The PDK used here is ASAP7 with modified .lib files: the timing, capacitance and power values were changed, while the .lef, .gds and wire RC files are unchanged. All results below are for the modified .lib, and differ from what the original PDK gives.

**src/rtl/irqc_pkg.sv**
```systemverilog
// Shared definitions for the interrupt controller: register offsets, error FSM states
// and the lowest-index-wins ID encoder.
package irqc_pkg;

    localparam logic [2:0] OFS_RAW     = 3'd0;
    localparam logic [2:0] OFS_ENABLE  = 3'd1;
    localparam logic [2:0] OFS_PENDING = 3'd2;
    localparam logic [2:0] OFS_MODE    = 3'd3;
    localparam logic [2:0] OFS_ID      = 3'd4;
    localparam logic [2:0] OFS_SWSET   = 3'd5;

    localparam logic [4:0] ID_NONE = 5'h1F;

    typedef enum logic [1:0] {
        IDLE = 2'd0,
        ERR1 = 2'd1,
        ERR2 = 2'd2
    } err_state_t;

    function automatic logic is_mapped(input logic [2:0] ofs);
        return (ofs <= OFS_SWSET);
    endfunction

    // Returns {valid, idx}; scanning downwards lets the lowest set index win.
    function automatic logic [5:0] id_encode(input logic [30:0] vec);
        logic [5:0] res;
        res = {1'b0, ID_NONE};
        for (int i = 30; i >= 0; i--) begin
            if (vec[i]) res = {1'b1, 5'(i)};
        end
        return res;
    endfunction

endpackage

```
**src/rtl/irq_ctrl_if.sv**
```systemverilog
// AHB-lite slave port bundle for the interrupt controller.
interface irq_ctrl_if #(
    parameter int ADDR_W = 16
);
    logic [ADDR_W-1:0] haddr;
    logic [31:0]       hwdata;
    logic [31:0]       hrdata;
    logic              hwrite;
    logic [1:0]        htrans;
    logic              hsel;
    logic              hready;
    logic              hready_out;
    logic              hresp;

    modport slave (
        input  haddr, hwdata, hwrite, htrans, hsel, hready,
        output hrdata, hready_out, hresp
    );

    modport master (
        output haddr, hwdata, hwrite, htrans, hsel, hready,
        input  hrdata, hready_out, hresp
    );
endinterface

```
**src/rtl/irqc_src_cell.sv**
```systemverilog
// One interrupt source: optional 2-flop synchronizer (IRQC_SYNC_EN), edge detect and pending flop.
module irqc_src_cell (
    input  logic clk,
    input  logic rst,
    input  logic src,
    input  logic mode,
    input  logic w1c,
    input  logic swset,
    output logic raw,
    output logic pending
);

`ifdef IRQC_SYNC_EN
    logic sync1;
    logic sync2;

    always_ff @(posedge clk or posedge rst) begin
        if (rst) begin
            sync1 <= 1'b0;
            sync2 <= 1'b0;
        end else begin
            sync1 <= src;
            sync2 <= sync1;
        end
    end

    assign raw = sync2;
`else
    assign raw = src;
`endif

    logic prev;

    // Edge mode: set terms win over a same-cycle W1C. Level mode tracks raw.
    always_ff @(posedge clk or posedge rst) begin
        if (rst) begin
            prev    <= 1'b0;
            pending <= 1'b0;
        end else begin
            prev <= raw;
            if (mode) pending <= (raw & ~prev) | swset | (pending & ~w1c);
            else      pending <= raw;
        end
    end

endmodule

```
**src/rtl/irq_ctrl.sv**
```systemverilog
// AHB-lite interrupt controller: latches edge/level sources, masks with ENABLE, drives irq.
// Build option IRQC_SYNC_EN adds a 2-flop synchronizer in front of every source.
module irq_ctrl
    import irqc_pkg::*;
#(
    parameter int NUM_SRC = 7,
    parameter int ADDR_W  = 16
) (
    input  logic               clk,
    input  logic               rst,
    input  logic [NUM_SRC-1:0] irq_src,
    irq_ctrl_if.slave          bus,
    output logic [NUM_SRC-1:0] irq
);

    logic [ADDR_W-1:0]  haddr_w;
    logic [2:0]         ofs;
    logic               acc;
    logic               acc_bad;

    logic               dp_valid;
    logic               dp_write;
    logic [2:0]         dp_ofs;
    logic               wr;
    logic               rd;

    logic [NUM_SRC-1:0] wdata;
    logic [NUM_SRC-1:0] enable;
    logic [NUM_SRC-1:0] mode;
    logic [NUM_SRC-1:0] w1c;
    logic [NUM_SRC-1:0] swset;
    logic [NUM_SRC-1:0] raw;
    logic [NUM_SRC-1:0] pending;
    logic [NUM_SRC-1:0] pend_en;
    logic [5:0]         id;

    err_state_t state;
    err_state_t state_nxt;

    logic unused_bits;

    assign haddr_w = bus.haddr;
    assign ofs     = haddr_w[4:2];
    assign acc     = bus.hsel & bus.htrans[1] & bus.hready;
    assign acc_bad = acc & ~is_mapped(ofs);
    assign wdata   = bus.hwdata[NUM_SRC-1:0];

    assign unused_bits = ^{haddr_w[ADDR_W-1:5], haddr_w[1:0], bus.hwdata[31:NUM_SRC], bus.htrans[0]};

    // Only mapped accesses reach the data phase, so unmapped ones never touch registers.
    always_ff @(posedge clk or posedge rst) begin
        if (rst) begin
            dp_valid <= 1'b0;
            dp_write <= 1'b0;
            dp_ofs   <= 3'd0;
        end else begin
            dp_valid <= acc & is_mapped(ofs);
            dp_write <= bus.hwrite;
            dp_ofs   <= ofs;
        end
    end

    assign wr = dp_valid & dp_write;
    assign rd = dp_valid & ~dp_write;

    always_ff @(posedge clk or posedge rst) begin
        if (rst) begin
            enable <= '0;
            mode   <= '0;
        end else if (wr) begin
            if (dp_ofs == OFS_ENABLE) enable <= wdata;
            if (dp_ofs == OFS_MODE)   mode   <= wdata;
        end
    end

    assign w1c   = (wr && dp_ofs == OFS_PENDING) ? wdata : '0;
    assign swset = (wr && dp_ofs == OFS_SWSET)   ? wdata : '0;

    for (genvar i = 0; i < NUM_SRC; i++) begin : g_src
        irqc_src_cell u_cell (
            .clk     (clk),
            .rst     (rst),
            .src     (irq_src[i]),
            .mode    (mode[i]),
            .w1c     (w1c[i]),
            .swset   (swset[i]),
            .raw     (raw[i]),
            .pending (pending[i])
        );
    end

    assign pend_en = pending & enable;
    assign id      = id_encode(31'(pend_en));

    always_ff @(posedge clk or posedge rst) begin
        if (rst) irq <= '0;
        else     irq <= pend_en;
    end

    always_comb begin
        bus.hrdata = 32'd0;
        if (rd) begin
            case (dp_ofs)
                OFS_RAW:     bus.hrdata = 32'(raw);
                OFS_ENABLE:  bus.hrdata = 32'(enable);
                OFS_PENDING: bus.hrdata = 32'(pending);
                OFS_MODE:    bus.hrdata = 32'(mode);
                OFS_ID:      bus.hrdata = 32'(id);
                default:     bus.hrdata = 32'd0;
            endcase
        end
    end

    always_ff @(posedge clk or posedge rst) begin
        if (rst) state <= IDLE;
        else     state <= state_nxt;
    end

    always_comb begin
        state_nxt      = state;
        bus.hready_out = 1'b1;
        bus.hresp      = 1'b0;
        case (state)
            IDLE: begin
                if (acc_bad) state_nxt = ERR1;
            end
            ERR1: begin
                bus.hready_out = 1'b0;
                bus.hresp      = 1'b1;
                state_nxt      = ERR2;
            end
            ERR2: begin
                bus.hresp = 1'b1;
                state_nxt = acc_bad ? ERR1 : IDLE;
            end
            default: state_nxt = IDLE;
        endcase
    end

endmodule

```
**src/flat_wrapper.sv**
```systemverilog
// flat-port wrapper written by rule: the top's interface ports become plain ports
module irq_ctrl_flat import irqc_pkg::*;
#(
    parameter int NUM_SRC = 7,
    parameter int ADDR_W  = 16
)
  (clk, rst, irq_src, irq, bus_haddr, bus_hwdata, bus_hwrite, bus_htrans, bus_hsel, bus_hready, bus_hrdata, bus_hready_out, bus_hresp);
  irq_ctrl_if #(.ADDR_W(ADDR_W)) bus_i ();
  input  logic clk;
  input  logic rst;
  input  logic [NUM_SRC-1:0] irq_src;
  output logic [NUM_SRC-1:0] irq;
  input wire logic [$bits(bus_i.haddr)-1:0] bus_haddr;
  input wire logic [$bits(bus_i.hwdata)-1:0] bus_hwdata;
  input wire logic [$bits(bus_i.hwrite)-1:0] bus_hwrite;
  input wire logic [$bits(bus_i.htrans)-1:0] bus_htrans;
  input wire logic [$bits(bus_i.hsel)-1:0] bus_hsel;
  input wire logic [$bits(bus_i.hready)-1:0] bus_hready;
  output wire logic [$bits(bus_i.hrdata)-1:0] bus_hrdata;
  output wire logic [$bits(bus_i.hready_out)-1:0] bus_hready_out;
  output wire logic [$bits(bus_i.hresp)-1:0] bus_hresp;
  assign bus_i.haddr = bus_haddr;
  assign bus_i.hwdata = bus_hwdata;
  assign bus_i.hwrite = bus_hwrite;
  assign bus_i.htrans = bus_htrans;
  assign bus_i.hsel = bus_hsel;
  assign bus_i.hready = bus_hready;
  assign bus_hrdata = bus_i.hrdata;
  assign bus_hready_out = bus_i.hready_out;
  assign bus_hresp = bus_i.hresp;
  irq_ctrl #(.NUM_SRC(NUM_SRC), .ADDR_W(ADDR_W)) u_core (.clk(clk), .rst(rst), .irq_src(irq_src), .bus(bus_i), .irq(irq));
endmodule
```
**config.mk**
```make
export PLATFORM = asap7
export DESIGN_NAME = irq_ctrl_flat
export DESIGN_NICKNAME = d
export VERILOG_FILES = /design/src/rtl/irqc_pkg.sv /design/src/rtl/irq_ctrl_if.sv /design/src/rtl/irqc_src_cell.sv /design/src/rtl/irq_ctrl.sv /design/src/flat_wrapper.sv
export SDC_FILE = /design/constraint.sdc
export NUM_CORES = 1
export LEC_CHECK = 0
export ABC_CLOCK_PERIOD_IN_PS = 590
export BC_NLDM_LIB_FILES = /design/modified/asap7sc7p5t_AO_RVT_FF_nldm_211120.lib /design/modified/asap7sc7p5t_INVBUF_RVT_FF_nldm_220122.lib /design/modified/asap7sc7p5t_OA_RVT_FF_nldm_211120.lib /design/modified/asap7sc7p5t_SIMPLE_RVT_FF_nldm_211120.lib /design/modified/asap7sc7p5t_SEQ_RVT_FF_nldm_220123.lib
export BUFFER_PORTS_ARGS = -buffer_cell BUFx2_ASAP7_75t_R
export CAP_MARGIN = 20
export CORE_MARGIN = 1
export CORE_UTILIZATION = 34
export CORNER = BC
export DETAILED_ROUTE_END_ITERATION = 16
export HOLD_SLACK_MARGIN = 8.0
export SLEW_MARGIN = 0
export SYNTH_ARGS = -nofsm -noshare
export SYNTH_HDL_FRONTEND = slang
export SYNTH_SLANG_ARGS = --single-unit
```
**constraint.sdc**
```tcl
# times in ps, capacitances in fF
create_clock -name clk -period 590 [get_ports clk]
set_input_delay 29.5 -clock clk [delete_from_list [all_inputs] [get_ports clk]]
set_output_delay 29.5 -clock clk [all_outputs]
set_load 1 [all_outputs]
```
**asap7_excerpts/config.mk**
```make
# From asap7/config.mk (excerpt)
# A value set with ?= is a default, which the design's own settings replace.
export DONT_USE_CELLS          = *x1p*_ASAP7* *xp*_ASAP7*
export DONT_USE_CELLS          += SDF* ICG*
export PLACE_DENSITY ?= 0.60
export MIN_ROUTING_LAYER       ?= M2
export MIN_CLK_ROUTING_LAYER   ?= M4
export MAX_ROUTING_LAYER       ?= M7
```
**asap7_excerpts/tech.lef**
```lef
# From asap7/lef/asap7_tech_1x_201209.lef (excerpt)
LAYER M2
  TYPE ROUTING ;
  DIRECTION HORIZONTAL ;
  WIDTH 0.018 ;
  PITCH 0.045 0.036 ;
END M2
LAYER M3
  TYPE ROUTING ;
  DIRECTION VERTICAL ;
  PITCH 0.036 ;
  WIDTH 0.018 ;
END M3
LAYER M4
  TYPE ROUTING ;
  DIRECTION HORIZONTAL ;
  PITCH 0.048 ;
  WIDTH 0.024 ;
END M4
LAYER M5
  TYPE ROUTING ;
  DIRECTION VERTICAL ;
  PITCH 0.048 ;
  WIDTH 0.024 ;
END M5
LAYER M6
  TYPE ROUTING ;
  DIRECTION HORIZONTAL ;
  PITCH 0.064 ;
  WIDTH 0.032 ;
END M6
LAYER M7
  TYPE ROUTING ;
  DIRECTION VERTICAL ;
  PITCH 0.064 ;
  WIDTH 0.032 ;
  TYPE ROUTING ;
  DIRECTION VERTICAL ;
END M7
# From asap7/lef/asap7sc7p5t_28_R_1x_220121a.lef (excerpt)
SITE asap7sc7p5t
  CLASS CORE ;
  SIZE 0.054 BY 0.270 ;
END asap7sc7p5t
```
**asap7_excerpts/setRC.tcl**
```tcl
# From asap7/setRC.tcl (excerpt)
# Resistance in kohm and capacitance in fF, per um of wire. Final timing uses extracted values instead.
set_layer_rc -layer M2 -resistance 4.62311E-02 -capacitance 1.84542E-01
set_layer_rc -layer M3 -resistance 3.63251E-02 -capacitance 1.53955E-01
set_layer_rc -layer M4 -resistance 2.03083E-02 -capacitance 1.89434E-01
set_layer_rc -layer M5 -resistance 1.93005E-02 -capacitance 1.71593E-01
set_layer_rc -layer M6 -resistance 1.18619E-02 -capacitance 1.76146E-01
set_layer_rc -layer M7 -resistance 1.25311E-02 -capacitance 1.47030E-01
set_wire_rc -signal -resistance 3.23151E-02 -capacitance 1.73323E-01
set_wire_rc -clock -resistance 5.13971E-02 -capacitance 1.44549E-01
```
**asap7_excerpts/modified/cells.lib**
```liberty
/* modified .lib (not the original values) */
/* Excerpt of the modified library that the flow read. It holds, for a selection of cell families,
   the type with the most total area after synthesis of the first run. It also covers part of the
   worst setup path after layout of the first run. Delay tables are given for some arcs of that
   path, cut to the rows and columns near its slews and loads. Where several tables fit an arc's
   edges, the slowest sets its delay; tables that set no delay on this path are left out. Further
   tables are examples, with their first few index points only. Units and nominal conditions, the
   same in each file, are given once. Everything else is left out. */
/* /design/modified/asap7sc7p5t_AO_RVT_FF_nldm_211120.lib (modified) */
library (asap7sc7p5t_AO_RVT_FF_nldm_211120) {
  delay_model : table_lookup;
  capacitive_load_unit (1,ff);
  leakage_power_unit : "1pW";
  time_unit : "1ps";
  voltage_unit : "1V";
  nom_voltage : 0.77;
  lu_table_template (delay_template_7x7_x1) {
    variable_1 : input_net_transition;
    variable_2 : total_output_net_capacitance;
  }
  cell (AO21x1_ASAP7_75t_R) {
    area : 0.08748;
    leakage_power () {
      value : 97.598;
    }
    pin (Y) {
      direction : output;
      function : "(A1 * A2) + (B)";
      timing () {
        related_pin : "A1";
        timing_sense : positive_unate;
        timing_type : combinational;
        cell_rise (delay_template_7x7_x1) {
          index_1 ("5, 10, 20");
          index_2 ("0.72, 1.44, 2.88");
          values ( \
            "14.7666, 17.4907, 22.37", \
            "15.818, 18.5466, 23.4194", \
            "17.5589, 20.3374, 25.262" \
          );
        }
      }
    }
    pin (A1) {
      direction : input;
      capacitance : 0.576607;
    }
    pin (A2) {
      direction : input;
      capacitance : 0.589781;
    }
    pin (B) {
      direction : input;
      capacitance : 0.590051;
    }
  }
}
/* /design/modified/asap7sc7p5t_INVBUF_RVT_FF_nldm_220122.lib (modified) */
library (asap7sc7p5t_INVBUF_RVT_FF_nldm_211120) {
  lu_table_template (delay_template_7x7_x1) {
    variable_1 : input_net_transition;
    variable_2 : total_output_net_capacitance;
  }
  cell (BUFx2_ASAP7_75t_R) {
    area : 0.0729;
    leakage_power () {
      value : 69.5829;
    }
    pin (Y) {
      direction : output;
      function : "A";
      timing () {
        related_pin : "A";
        timing_sense : positive_unate;
        timing_type : combinational;
        cell_rise (delay_template_7x7_x1) {
          index_1 ("20, 40, 80");
          index_2 ("1.44, 2.88");
          values ( \
            "25.1483, 28.5183", \
            "30.602, 34.0805", \
            "37.6377, 41.3092" \
          );
        }
      }
    }
    pin (A) {
      direction : input;
      capacitance : 0.617435;
    }
  }
  cell (INVx1_ASAP7_75t_R) {
    area : 0.04374;
    leakage_power () {
      value : 27.0714;
    }
    pin (Y) {
      direction : output;
      function : "!A";
    }
    pin (A) {
      direction : input;
      capacitance : 0.615344;
    }
  }
  cell (INVx2_ASAP7_75t_R) {
    area : 0.05832;
    pin (Y) {
      direction : output;
      function : "!A";
      timing () {
        related_pin : "A";
        timing_sense : negative_unate;
        timing_type : combinational;
        cell_fall (delay_template_7x7_x1) {
          index_1 ("160, 320");
          index_2 ("5.76, 11.52");
          values ( \
            "32.7085, 49.6217", \
            "40.9461, 63.6717" \
          );
        }
      }
    }
    pin (A) {
      direction : input;
      capacitance : 1.1884;
    }
  }
}
/* /design/modified/asap7sc7p5t_OA_RVT_FF_nldm_211120.lib (modified) */
library (asap7sc7p5t_OA_RVT_FF_nldm_211120) {
  lu_table_template (delay_template_7x7_x1) {
    variable_1 : input_net_transition;
    variable_2 : total_output_net_capacitance;
  }
  power_lut_template (power_template_7x7_x1) {
    variable_1 : input_transition_time;
    variable_2 : total_output_net_capacitance;
  }
  cell (OA211x2_ASAP7_75t_R) {
    area : 0.11664;
    pin (Y) {
      direction : output;
      function : "(A1 * B * C) + (A2 * B * C)";
      timing () {
        related_pin : "C";
        timing_sense : positive_unate;
        timing_type : combinational;
        when : "(A1 * A2 * B)";
        cell_fall (delay_template_7x7_x1) {
          index_1 ("20, 40, 80");
          index_2 ("1.44, 2.88");
          values ( \
            "45.3708, 49.5209", \
            "55.4453, 59.5983", \
            "72.5691, 76.9877" \
          );
        }
      }
    }
    pin (A1) {
      direction : input;
      capacitance : 0.660223;
    }
    pin (A2) {
      direction : input;
      capacitance : 0.695911;
    }
    pin (B) {
      direction : input;
      capacitance : 0.533161;
    }
    pin (C) {
      direction : input;
      capacitance : 0.545658;
    }
  }
  cell (OA21x2_ASAP7_75t_R) {
    area : 0.10206;
    leakage_power () {
      value : 181.141;
    }
    pin (Y) {
      direction : output;
      function : "(A1 * B) + (A2 * B)";
      internal_power () {
        related_pin : "B";
        when : "(!A1 * A2)";
        rise_power (power_template_7x7_x1) {
          index_1 ("5, 10");
          index_2 ("1.44, 2.88");
          values ( \
            "0.227733, 0.238272", \
            "0.221545, 0.231384" \
          );
        }
      }
    }
    pin (A1) {
      direction : input;
      capacitance : 0.754396;
    }
    pin (A2) {
      direction : input;
      capacitance : 0.791158;
    }
    pin (B) {
      direction : input;
      capacitance : 0.776312;
    }
  }
  cell (OAI22x1_ASAP7_75t_R) {
    area : 0.1458;
    pin (Y) {
      direction : output;
      function : "(!A1 * !A2) + (!B1 * !B2)";
      timing () {
        related_pin : "A2";
        timing_sense : negative_unate;
        timing_type : combinational;
        when : "(!A1 * B1 * !B2)";
        cell_rise (delay_template_7x7_x1) {
          index_1 ("10, 20");
          index_2 ("0.72, 1.44");
          values ( \
            "12.5958, 15.3945", \
            "15.7623, 19.3634" \
          );
        }
      }
    }
    pin (A1) {
      direction : input;
      capacitance : 1.46112;
    }
    pin (A2) {
      direction : input;
      capacitance : 1.62893;
    }
    pin (B1) {
      direction : input;
      capacitance : 1.34736;
    }
    pin (B2) {
      direction : input;
      capacitance : 1.5241;
    }
  }
}
/* /design/modified/asap7sc7p5t_SIMPLE_RVT_FF_nldm_211120.lib (modified) */
library (asap7sc7p5t_SIMPLE_RVT_FF_nldm_250407) {
  lu_table_template (delay_template_7x7) {
    variable_1 : input_net_transition;
    variable_2 : total_output_net_capacitance;
  }
  power_lut_template (power_template_7x7) {
    variable_1 : input_transition_time;
    variable_2 : total_output_net_capacitance;
  }
  cell (AND2x2_ASAP7_75t_R) {
    area : 0.08748;
    cell_leakage_power : 132.515;
    leakage_power () {
      value : 132.515;
    }
    pin (Y) {
      direction : output;
      function : "(A * B)";
      timing () {
        related_pin : "A";
        timing_sense : positive_unate;
        timing_type : combinational;
        cell_rise (delay_template_7x7) {
          index_1 ("5, 10");
          index_2 ("1.44, 2.88, 5.76");
          values ( \
            "14.6598, 17.17, 21.5001", \
            "15.6383, 18.1461, 22.4705" \
          );
        }
      }
    }
    pin (A) {
      direction : input;
      capacitance : 0.610769;
    }
    pin (B) {
      direction : input;
      capacitance : 0.623172;
    }
  }
  cell (NAND2x1_ASAP7_75t_R) {
    area : 0.08748;
    cell_leakage_power : 70.1019;
    leakage_power () {
      value : 70.1019;
    }
    pin (Y) {
      direction : output;
      function : "(!A) + (!B)";
      timing () {
        related_pin : "A";
        timing_sense : negative_unate;
        timing_type : combinational;
        cell_rise (delay_template_7x7) {
          index_1 ("5, 10");
          index_2 ("0.72, 1.44, 2.88");
          values ( \
            "9.53858, 12.0014, 16.7886", \
            "11.5546, 14.0321, 18.852" \
          );
        }
      }
      internal_power () {
        related_pin : "B";
        rise_power (power_template_7x7) {
          index_1 ("5, 10, 20");
          index_2 ("0.72, 1.44, 2.88");
          values ( \
            "0.292661, 0.319973, 0.344963", \
            "0.266924, 0.29062, 0.318182", \
            "0.257825, 0.272001, 0.291019" \
          );
        }
      }
    }
    pin (A) {
      direction : input;
      capacitance : 1.13293;
    }
    pin (B) {
      direction : input;
      capacitance : 1.13458;
    }
  }
  cell (NOR2x1_ASAP7_75t_R) {
    area : 0.08748;
    cell_leakage_power : 66.5157;
    leakage_power () {
      value : 66.5157;
    }
    pin (Y) {
      direction : output;
      function : "(!A * !B)";
      timing () {
        related_pin : "A";
        timing_sense : negative_unate;
        timing_type : combinational;
        cell_rise (delay_template_7x7) {
          index_1 ("5, 10");
          index_2 ("0.72, 1.44, 2.88");
          values ( \
            "6.86443, 8.7756, 12.5136", \
            "8.09743, 10.0696, 13.8263" \
          );
        }
      }
    }
    pin (A) {
      direction : input;
      capacitance : 1.00228;
    }
    pin (B) {
      direction : input;
      capacitance : 1.01585;
    }
  }
  cell (OR3x4_ASAP7_75t_R) {
    area : 0.13122;
    cell_leakage_power : 202.066;
    leakage_power () {
      value : 202.066;
    }
    pin (Y) {
      direction : output;
      function : "(A) + (B) + (C)";
      timing () {
        related_pin : "B";
        timing_sense : positive_unate;
        timing_type : combinational;
        cell_fall (delay_template_7x7) {
          index_1 ("20, 40, 80, 160");
          index_2 ("2.88, 5.76");
          values ( \
            "66.9273, 73.0516", \
            "75.3708, 81.4781", \
            "89.8909, 96.1479", \
            "112.599, 119.142" \
          );
        }
      }
    }
    pin (A) {
      direction : input;
      capacitance : 0.693714;
    }
    pin (B) {
      direction : input;
      capacitance : 0.650109;
    }
    pin (C) {
      direction : input;
      capacitance : 0.68081;
    }
  }
  cell (TIEHIx1_ASAP7_75t_R) {
    area : 0.04374;
    cell_leakage_power : 1.1416;
    leakage_power () {
      value : 1.1416;
    }
    pin (H) {
      direction : output;
      function : "1";
    }
  }
  cell (XOR2x2_ASAP7_75t_R) {
    area : 0.16038;
    cell_leakage_power : 137.216;
    leakage_power () {
      value : 137.216;
    }
    pin (Y) {
      direction : output;
      function : "(A * !B) + (!A * B)";
      timing () {
        related_pin : "A";
        timing_sense : non_unate;
        timing_type : combinational;
        cell_rise (delay_template_7x7) {
          index_1 ("5, 10, 20");
          index_2 ("1.44, 2.88");
          values ( \
            "33.094, 36.7978", \
            "35.1961, 38.9058", \
            "38.8521, 42.5649" \
          );
        }
      }
    }
    pin (A) {
      direction : input;
      capacitance : 0.876327;
    }
    pin (B) {
      direction : input;
      capacitance : 0.951931;
    }
  }
}
/* /design/modified/asap7sc7p5t_SEQ_RVT_FF_nldm_220123.lib (modified) */
library (asap7sc7p5t_SEQ_RVT_FF_nldm_220123) {
  lu_table_template (delay_template_7x7) {
    variable_1 : input_net_transition;
    variable_2 : total_output_net_capacitance;
  }
  power_lut_template (passive_power_template_7x1) {
    variable_1 : input_transition_time;
  }
  cell (DFFASRHQNx1_ASAP7_75t_R) {
    area : 0.37908;
    leakage_power () {
      value : 200.205;
    }
    pin (QN) {
      direction : output;
      function : "IQN";
      timing () {
        related_pin : "CLK";
        timing_sense : non_unate;
        timing_type : rising_edge;
        cell_rise (delay_template_7x7) {
          index_1 ("20, 40");
          index_2 ("11.52, 23.04");
          values ( \
            "112.769, 157.925", \
            "118.533, 163.717" \
          );
        }
      }
    }
    pin (CLK) {
      direction : input;
      capacitance : 0.4629;
      internal_power () {
        when : "(!D * !RESETN * !SETN * !QN)";
        rise_power (passive_power_template_7x1) {
          index_1 ("5, 10, 20");
          values ( \
            "0.264255, 0.260431, 0.256728" \
          );
        }
      }
    }
    pin (D) {
      direction : input;
      capacitance : 0.573555;
    }
    pin (RESETN) {
      direction : input;
      capacitance : 0.738676;
    }
    pin (SETN) {
      direction : input;
      capacitance : 1.0713;
    }
    ff (IQN,IQNN) {
      clear : "!SETN";
      clocked_on : "CLK";
      next_state : "!D";
      preset : "!RESETN";
    }
  }
}
```
# results with the modified .lib
# After elaboration in Yosys (flattened, before gate mapping)
# Index checks and enable logic that the tools add are counted.
# Widths: inputs -> output; s select.
# word_totals
regBits	42
latch_bits	0
ram_bits	0
rom_bits	0
inputBits	62
out_inout_bits	41
memories	0
# op_classes
addsub	0
multipliers	0
div	0
n_lt_le_gt_ge	1
eq_ne	8
n_shift	0
muxes	23
n_bitwise	51
reduce_logical	7
# ops
operator	n
$mux 6	7
$pmux 7 s5	1
$mux 32	1
$and 1x1->1	20
$not 1->1	16
$mux 7	2
$or 1x1->1	14
$mux 1	10
$and 7x7->7	1
$eq 3x2->1 const B	2
$eq 3x3->1 const B	2
$pmux 2 s3	1
$reduce_and 2->1	2
$eq 3x1->1 const B	1
$le 3x3->1 const B	1
$logic_not 3->1	1
$eq 2x1->1 const B	1
$eq 2x2->1 const B	1
$logic_and 1x1->1	2
$logic_not 2->1	1
$mux 2	1
$ne 2x1->1 const B	1
$reduce_or 2->1	1

# Logic depth before layout (Yosys ltp)
# Gate-level depths: netlist of the first run.
# logic_depth
word_depth	10
depth_mapped	6
depth_no_buf	5

# Cells and area by module
# From an unflattened synthesis of the first run, not the netlist that was laid out.
# unflattened
hier_cells	297
hier_area_um2	37.266
# by_module_without_submodules
mod	n_inst	cells_per_inst	area_each_um2	seq_area_each_um2
irq_ctrl	1	220	27.673	10.614
irqc_src_cell	7	11	1.371	0.758

# Worst setup path before layout of the first run
# OpenSTA, ideal clock, no wires.
# synth_timing
path_kind	flip-flop to flip-flop
start	register u_core.dp_ofs[2]
end	register u_core.enable[0]
setup_ps	21.9
arrival_time_ps	251.5
required_ps	568.1
setup_slack_ps	316.7
stages_incl_launch_ff	7
path_cell_list	DFFASRHQNx1 INVx1 OR5x1 BUFx3 BUFx6f NAND2x1 OA21x2
# synth_between
elab_chain_len	2
# synth_lines
item	line	text
from (decl)	irq_ctrl.sv:23	logic [2:0] dp_ofs;
from (signal assigned)	irq_ctrl.sv:59	dp_ofs <= ofs;
$eq 3x1->1	irq_ctrl.sv:71	if (dp_ofs == OFS_ENABLE) enable <= wdata;
$reduce_and 2->1 (no line)	--	
to (signal assigned)	irq_ctrl.sv:71	
to (decl)	irq_ctrl.sv:28	logic [NUM_SRC-1:0] enable;
# Every way passes these cells.
# A chain may end at the register's enable or synchronous reset.

# Final worst setup path of the first run
# layout_timing
start	register u_core.dp_ofs[0]
end	output port bus_hrdata[5]
# layout_between
elab_chain_len	3
elab_cells_between_ends	7
cone_classes	4 x eq/ne; 2 x mux; 1 x reduce/logical
# layout_lines
item	line	text
$eq 3x3->1 (tied with other cells)	irq_ctrl.sv:103	case (dp_ofs)
$pmux 7 s5 (*)	irq_ctrl.sv:103	
$mux 32 (*)	irq_ctrl.sv:102	if (rd) begin
to (decl)	flat_wrapper.sv:19	output wire logic [$bits(bus_i.hrdata)-1:0] bus_hrdata;
# Mark *: on every way between the ends. The rest lies on a longest branch, timed or not.

# The excerpt's cells in the synthesized netlist of the first run
# synth_cells_by_type
lib_cell	n	total_area_um2
DFFASRHQNx1	42	15.921
NAND2x1	32	2.799
OA21x2	22	2.245
BUFx2	27	1.968
NOR2x1	13	1.137
AO21x1	12	1.050
INVx1	23	1.006
OAI22x1	4	0.583
OA211x2	4	0.467
AND2x2	5	0.437
OR3x4	3	0.394
XOR2x2	1	0.160
INVx2	1	0.058
TIEHIx1	1	0.044
types not in the excerpt (17)	49	5.832
all cells	239	34.103

# Slew, load and delay along the final worst setup path of the first run
# Extracted parasitics: loads include the wires, and delays are computed at the effective capacitance, not at the whole load.
# layout_launch
path_kind	flip-flop to output port
launch_clk_at_ps	58.2
# layout_arcs
lib_cell	arc	edge_in_out	input_wire_delay_ps	input_transition_ps	load_cap_fF	cell_delay_ps	t_out_ps
DFFASRHQNx1	CLK to QN	rise to rise	0.0	35.1	17.19	137.8	196.0
INVx2	A to Y	rise to fall	2.7	167.8	7.52	38.0	236.8
OR3x4	B to Y	fall to fall	0.9	55.9	0.60	76.3	313.9
OA211x2	C to Y	fall to fall	0.0	22.2	2.25	48.7	362.6
OAI22x1	A2 to Y	fall to rise	0.4	19.1	1.04	17.0	380.0
BUFx2	A to Y	rise to rise	0.2	32.1	1.16	27.7	408.0
# layout_capture
arrival_time_ps	408.1
required_ps	560.5
setup_slack_ps	152.4

# results with the modified .lib
==> flow_summary.toml, run 1 <==
[outcome]
status = "finished, final reports clean"

[worst_setup_path]
arrival_ps = 408
r2r_slack_ps = 204
worst_setup_path_start_kind = "flip-flop"
timing.critical_path.from = "u_core.dp_ofs[0]$_DFF_PP0_"
endpoint = "bus_hrdata[5]"
crit_required_ps = 561
critPathKind = "reg -> out"
r2r-start = "u_core.dp_ofs[0]$_DFF_PP0_"
r2r_cells = 3
critPathMaxFanout = 18
worstSetupEndpointType = "output port"
r2r_end = "u_core.mode[1]$_DFFE_PP0P_"

[worst_hold_path]
hold_depth = 3
min_path_type = "in -> reg"

[pwr]
switching_share = 0.402
pwr-share-comb = 0.338
p_switching_mw = 0.0812
seqPwrFrac = 0.457
ir_worst_vdd_mv = 1.22
p_total_mw = 0.202
power-per-cell-area_mw_per_mm2 = 4680
leakagePower_nw = 20.4
pwr-share-clk = 0.204
intPower_mw = 0.121

[placed_design]
io_buffers = 38
dpl_worst_slack_ps = 214
hpwl_um = 509
dp.cells = 381
place_area_um2 = 39.2
place.gp.congestion = 0.569

[yosys]
synth_area_um2 = 34.1
synth_cell_types = 31
yosysTopAreaCell = "DFFASRHQNx1"
synth_area_leaders = "DFFASRHQNx1, NAND2x1, OA21x2"
netlist_instances = 239
yosys.area.top_type_share = 0.467
yosysWarnings = 1
ys_seq_elements = 42
syn_avg_cell_area_um2 = 0.143
ys_seq_area_frac = 0.467

[drt]
via_count = 2501
drc = 0
wl_um = 678
ant_nets = 0
drt_iter0_drc = 65
viasPerCell = 5.74
avgRoutedWirePerCell_um = 1.56
first_pass_iters = 4

[clock_tree]
cts_tree = "built"
cts.path.max_buffers = 2
cts_buffers = 5
htree_levels = 2
clk_pin_slew_ps = 36
clock-sinks = 42
cts_root_buffer = "BUFx2"
cts_hold_buf = 46
cts_resized = 0
clock_latency_ps = 58
post-cts-setup-buffers = 0

[timing]
timing.final.crit_share = 0.742
fmax_ghz = 2.29
slew-limit-headroom = 0.391
slew_viol_final = 0
hold_viol_final = 0
period_needed_ps = 438
setup-tns-final_ps = 0
setup_viol = 0
worst_hold_slack_ps = 12.4
clock_skew_ps = 3.91
worst_slew_pin_slew_ps = 195
setup_slack_ps = 152
rsz0062_at_grt = "false"

[finish]
drive_above_1_share = 0.368
final_util = 0.447
final_common_cell = "BUFx2"
fin_cells = 436
antennaDiodeCount = 0
final_cell_area_um2 = 43.2
layout_common_cells = "BUFx2, DFFASRHQNx1, TIEHIx1"
synthToLayoutAreaGrowth_pct = 26.6
final_nets = 426

[job]
cap_violations = 0

[floorplan]
core_um2 = 96.6
dieArea_um2 = 144
die_h_um = 12.0
die_w_um = 12.0
start_util = 0.353
pin_count = 103
std_cell_rows = 36

[grt]
grt_usage = 0.0573
grt_start_max_net_pins = 23
grt_pass1_vias = 2414
grt_first_pass_wirelength_um = 1090
overflow = 0
registers in the layout, summed over array words and instances, names as in the netlist:
register / count
u_core.g_src.u_cell.prev: 7
u_core.mode: 7
u_core.dp_ofs: 3
u_core.state: 2
u_core.dp_valid: 1
u_core.dp_write: 1
u_core.enable: 7
u_core.g_src.u_cell.pending: 7
u_core.irq: 7
area by class of cell:
class	count	area, um^2
fill	550	53.4
inverter	24	1.06
multi-input combinational	136	14.0
clock buffer	5	0.365
tie	67	2.93
tap	72	2.10
sequential	42	15.9
clock inverter	2	0.0875
timing repair buffer	88	6.77
cells by family after synthesis:
kind of cell           synth area share
XOR/XNOR                        0.00470
AO/OA/AOI/OAI                     0.218
other                           0.00257
flip-flops                        0.467
buffers and inverters             0.121
AND/OR/NAND/NOR                   0.186
power groups by stage:
stage / sequential (mW) / clock (mW) / combinational [mW]
final: 0.0924 / 0.0412 / 0.0684
after global routing: 0.0935 / 0.0447 / 0.0722
after CTS: 0.0925 / 0.0418 / 0.0679
after detailed placement: 0.0944 / 0 / 0.0621
after global placement: 0.0946 / 0 / 0.0603
after floorplan: 0.0898 / 0 / 0.0576
how the worst min path moves through the flow:
stage                  startpoint                    endpoint
floorplan            bus_haddr[2]  u_core.dp_ofs[0]$_DFF_PP0_
global placement       bus_hwrite   u_core.dp_write$_DFF_PP0_
detailed placement     bus_hwrite   u_core.dp_write$_DFF_PP0_
CTS                    bus_hready   u_core.dp_valid$_DFF_PP0_
global route        bus_hwdata[5]  u_core.mode[5]$_DFFE_PP0P_
finish              bus_hwdata[5]  u_core.mode[5]$_DFFE_PP0P_
cell usage after synthesis:
master       number
TIELOx1           1
AOI22x1           5
OR2x2             3
BUFx6f            4
BUFx12f           1
NOR2x1           13
OR4x1             1
INVx1            23
AOI211x1          1
TIEHIx1           1
AND5x1            2
AO32x1            2
INVx2             1
AO21x1           12
AND4x1            2
OR3x1             3
XOR2x2            1
OA21x2           22
OR5x1             3
OA211x2           4
OAI21x1          14
NAND2x1          32
OA222x2           1
BUFx2            27
OAI22x1           4
DFFASRHQNx1      42
BUFx3             3
AND3x1            2
AND2x2            5
OA22x2            1
OR3x4             3
worst max-delay path, stage by stage, from the launching register on:
cell         delay (ps)
DFFASRHQNx1         138
INVx2                38
OR3x4                76
OA211x2              49
OAI22x1              17
BUFx2                28
metal layers:
layer | up-vias | routed length (um) | track usage
M1 | 954 | - | -
M2 | 1383 | 276 | 0.128
M3 | 126 | 326 | 0.112
M4 | 38 | 47 | 0.0217
M5 | 0 | 28 | 0.0188
M6 | 0 | 0 | 0
M7 | - | 0 | 0
Note: power is estimated with default switching activity, not from simulation.
==> inputs of run 2 (changes only) <==
--- a/config.mk
+++ b/config.mk
@@ -5,7 +5,7 @@
 export SDC_FILE = /design/constraint.sdc
 export NUM_CORES = 1
 export LEC_CHECK = 0
-export ABC_CLOCK_PERIOD_IN_PS = 590
+export ABC_CLOCK_PERIOD_IN_PS = 430
 export BC_NLDM_LIB_FILES = /design/modified/asap7sc7p5t_AO_RVT_FF_nldm_211120.lib /design/modified/asap7sc7p5t_INVBUF_RVT_FF_nldm_220122.lib /design/modified/asap7sc7p5t_OA_RVT_FF_nldm_211120.lib /design/modified/asap7sc7p5t_SIMPLE_RVT_FF_nldm_211120.lib /design/modified/asap7sc7p5t_SEQ_RVT_FF_nldm_220123.lib
 export BUFFER_PORTS_ARGS = -buffer_cell BUFx2_ASAP7_75t_R
 export CAP_MARGIN = 20
==> constraint.sdc (replaced) <==
# times in ps, capacitances in fF
create_clock -name clk -period 430 [get_ports clk]
set_input_delay 21.5 -clock clk [delete_from_list [all_inputs] [get_ports clk]]
set_output_delay 21.5 -clock clk [all_outputs]
set_load 1 [all_outputs]
# results with the modified .lib
==> flow_summary.toml, run 2 (synthesis gave the netlist of run 1 again) <==
[drt]
ant_nets = 0
via_count = 2549
drc = 0
viasPerCell = 5.66
first_pass_iters = 4
avgRoutedWirePerCell_um = 1.56
drt_iter0_drc = 67
wl_um = 704

[timing]
rsz0062_at_grt = "false"
worst_slew_pin_slew_ps = 128
period_needed_ps = 388
setup_viol = 0
timing.final.crit_share = 0.901
hold_viol_final = 0
fmax_ghz = 2.58
slew-limit-headroom = 0.599
slew_viol_final = 0
setup_slack_ps = 42.4
setup-tns-final_ps = 0
clock_skew_ps = 5.05

[worst_setup_path]
critPathKind = "reg -> out"
critPathMaxFanout = 10
cp_cell_sequence = "INVx2 -> OR3x4 -> OA211x2 -> OAI22x1 -> BUFx2"
worst_setup_path_start_kind = "flip-flop"
crit_required_ps = 409
cp_slowest_cell = "DFFASRHQNx1"
max_stage_delay_ps = 109
arrival_ps = 366
cp_top_family = "flip-flops"
r2r-start = "u_core.dp_ofs[0]$_DFF_PP0_"
worstSetupEndpointType = "output port"
timing.critical_path.from = "u_core.dp_ofs[0]$_DFF_PP0_"
path_buf_inv = 2

[floorplan]
die_h_um = 12.0
pin_count = 103
dieArea_um2 = 144
start_util = 0.353
core_um2 = 96.6
die_w_um = 12.0
std_cell_rows = 36

[pwr]
ir_worst_vdd_mv = 1.89
power-per-cell-area_mw_per_mm2 = 6730
seqPwrFrac = 0.424
leakagePower_nw = 20.9
p_switching_mw = 0.116
pwr-share-comb = 0.322
pwr-share-clk = 0.254
switching_share = 0.390
intPower_mw = 0.181

[outcome]
status = "finished, final reports clean"

[placed_design]
dp.cells = 384
io_buffers = 38
dpl_worst_slack_ps = 100
hpwl_um = 499
place_area_um2 = 39.2
place.gp.congestion = 0.567

[clock_tree]
cts_resized = 0
cts_buffers = 5
clk_pin_slew_ps = 40
cts.path.max_buffers = 2
cts_root_buffer = "BUFx2"
post-cts-setup-buffers = 0
clock_latency_ps = 61
clock-sinks = 42
htree_levels = 2
cts_tree = "built"

[grt]
overflow = 0
grt_start_max_net_pins = 43
grt_first_pass_wirelength_um = 1130
grt_usage = 0.0596
grt_pass1_vias = 2406

[finish]
layout_common_cells = "BUFx2, DFFASRHQNx1, TIEHIx1"
fin_cells = 450
drive_above_1_share = 0.394
synthToLayoutAreaGrowth_pct = 29.4
final_cell_area_um2 = 44.1
antennaDiodeCount = 0
final_common_cell = "BUFx2"
final_nets = 439
nFillCells = 548

[worst_hold_path]
min_path_type = "in -> async"

[job]
cap_violations = 0
==> run 2: cell count changes in the layout (fill, tap and decap cells not counted) <==
cell     before  now
BUFx6f        0    1
BUFx8         0    1
INVx1        25   24
BUFx12        1    0
BUFx12f       1    0
BUFx2        91  101
BUFx3         0    5
==> run 2: worst register-to-register path, delay by kind of cell, from the launching register on <==
family / cells / stage delay (ps)
AND/OR/NAND/NOR: 2 / 134
flip-flops: 1 / 109
buffers and inverters: 1 / 54
AO/OA/AOI/OAI: 1 / 26
==> run 2: final cells by class <==
| type | count | area [um^2] | share of cell area |
|---|---|---|---|
| well taps | 72 | 2.10 | 0.0476 |
| multi-input cells | 136 | 14.0 | 0.316 |
| inverters | 24 | 1.06 | 0.0241 |
| tie cells | 67 | 2.93 | 0.0664 |
| repair buffers | 101 | 7.44 | 0.168 |
| clock inverters | 1 | 0.0437 | 0.000991 |
| flip-flops and latches | 42 | 15.9 | 0.361 |
| clock buffers | 7 | 0.685 | 0.0155 |
==> run 2: path summary, 6_finish.rpt <==
path | to | slack [ps] | cells past startpoint
worst max-delay path | bus_hrdata[1] | 42 | 5
min in group clk | u_core.g_src[2].u_cell.pending$_DFF_PP0_ | 14 | 5
max in group asynchronous | u_core.enable[3]$_DFFE_PP0P_ | 383 | 4
worst min-delay path | u_core.g_src[5].u_cell.prev$_DFF_PP0_ | 6 | 4
worst max register to register | u_core.enable[1]$_DFFE_PP0P_ | 89 | 4
worst min register to register | u_core.irq[5]$_DFF_PP0_ | 64 | 1
==> run 2: stage by stage <==
| step | util | total power, mW | hold slack (ps) |
|---|---|---|---|
| finish | 0.457 | 0.297 | 6.15 |
| CTS | 0.456 | 0.297 | 8.41 |
| global route | 0.457 | 0.309 | 9.61 |
| global placement | 0.406 | 0.213 | 23.4 |
| floorplan | - | 0.202 | 6.84 |
| detailed placement | 0.406 | 0.214 | 23.4 |
==> run 2: routing by layer <==
| metal | wire length, um | part of all wire | up-vias | GRT usage |
|---|---|---|---|---|
| M1 | - | - | 981 | - |
| M2 | 288 | 0.41 | 1388 | 0.139 |
| M3 | 334 | 0.47 | 143 | 0.115 |
| M4 | 51 | 0.072 | 37 | 0.0193 |
| M5 | 29 | 0.041 | 0 | 0.0196 |
| M6 | 0 | 0 | 0 | 0 |
| M7 | 0 | 0 | - | 0 |
==> run 2: power groups by stage <==
stage / logic (mW) / registers (mW) / clock network [mW]
floorplan: 0.0790 / 0.123 / 0
global placement: 0.0843 / 0.128 / 0
detailed placement: 0.0851 / 0.128 / 0
CTS: 0.0950 / 0.126 / 0.0765
global route: 0.101 / 0.128 / 0.0807
finish: 0.0955 / 0.126 / 0.0754
==> run 2: repair_timing <==
action,4_1_cts,5_1_grt
hold buffers,57,1
endpoints found under the setup margin,0,0
endpoints found under the hold margin,76,1
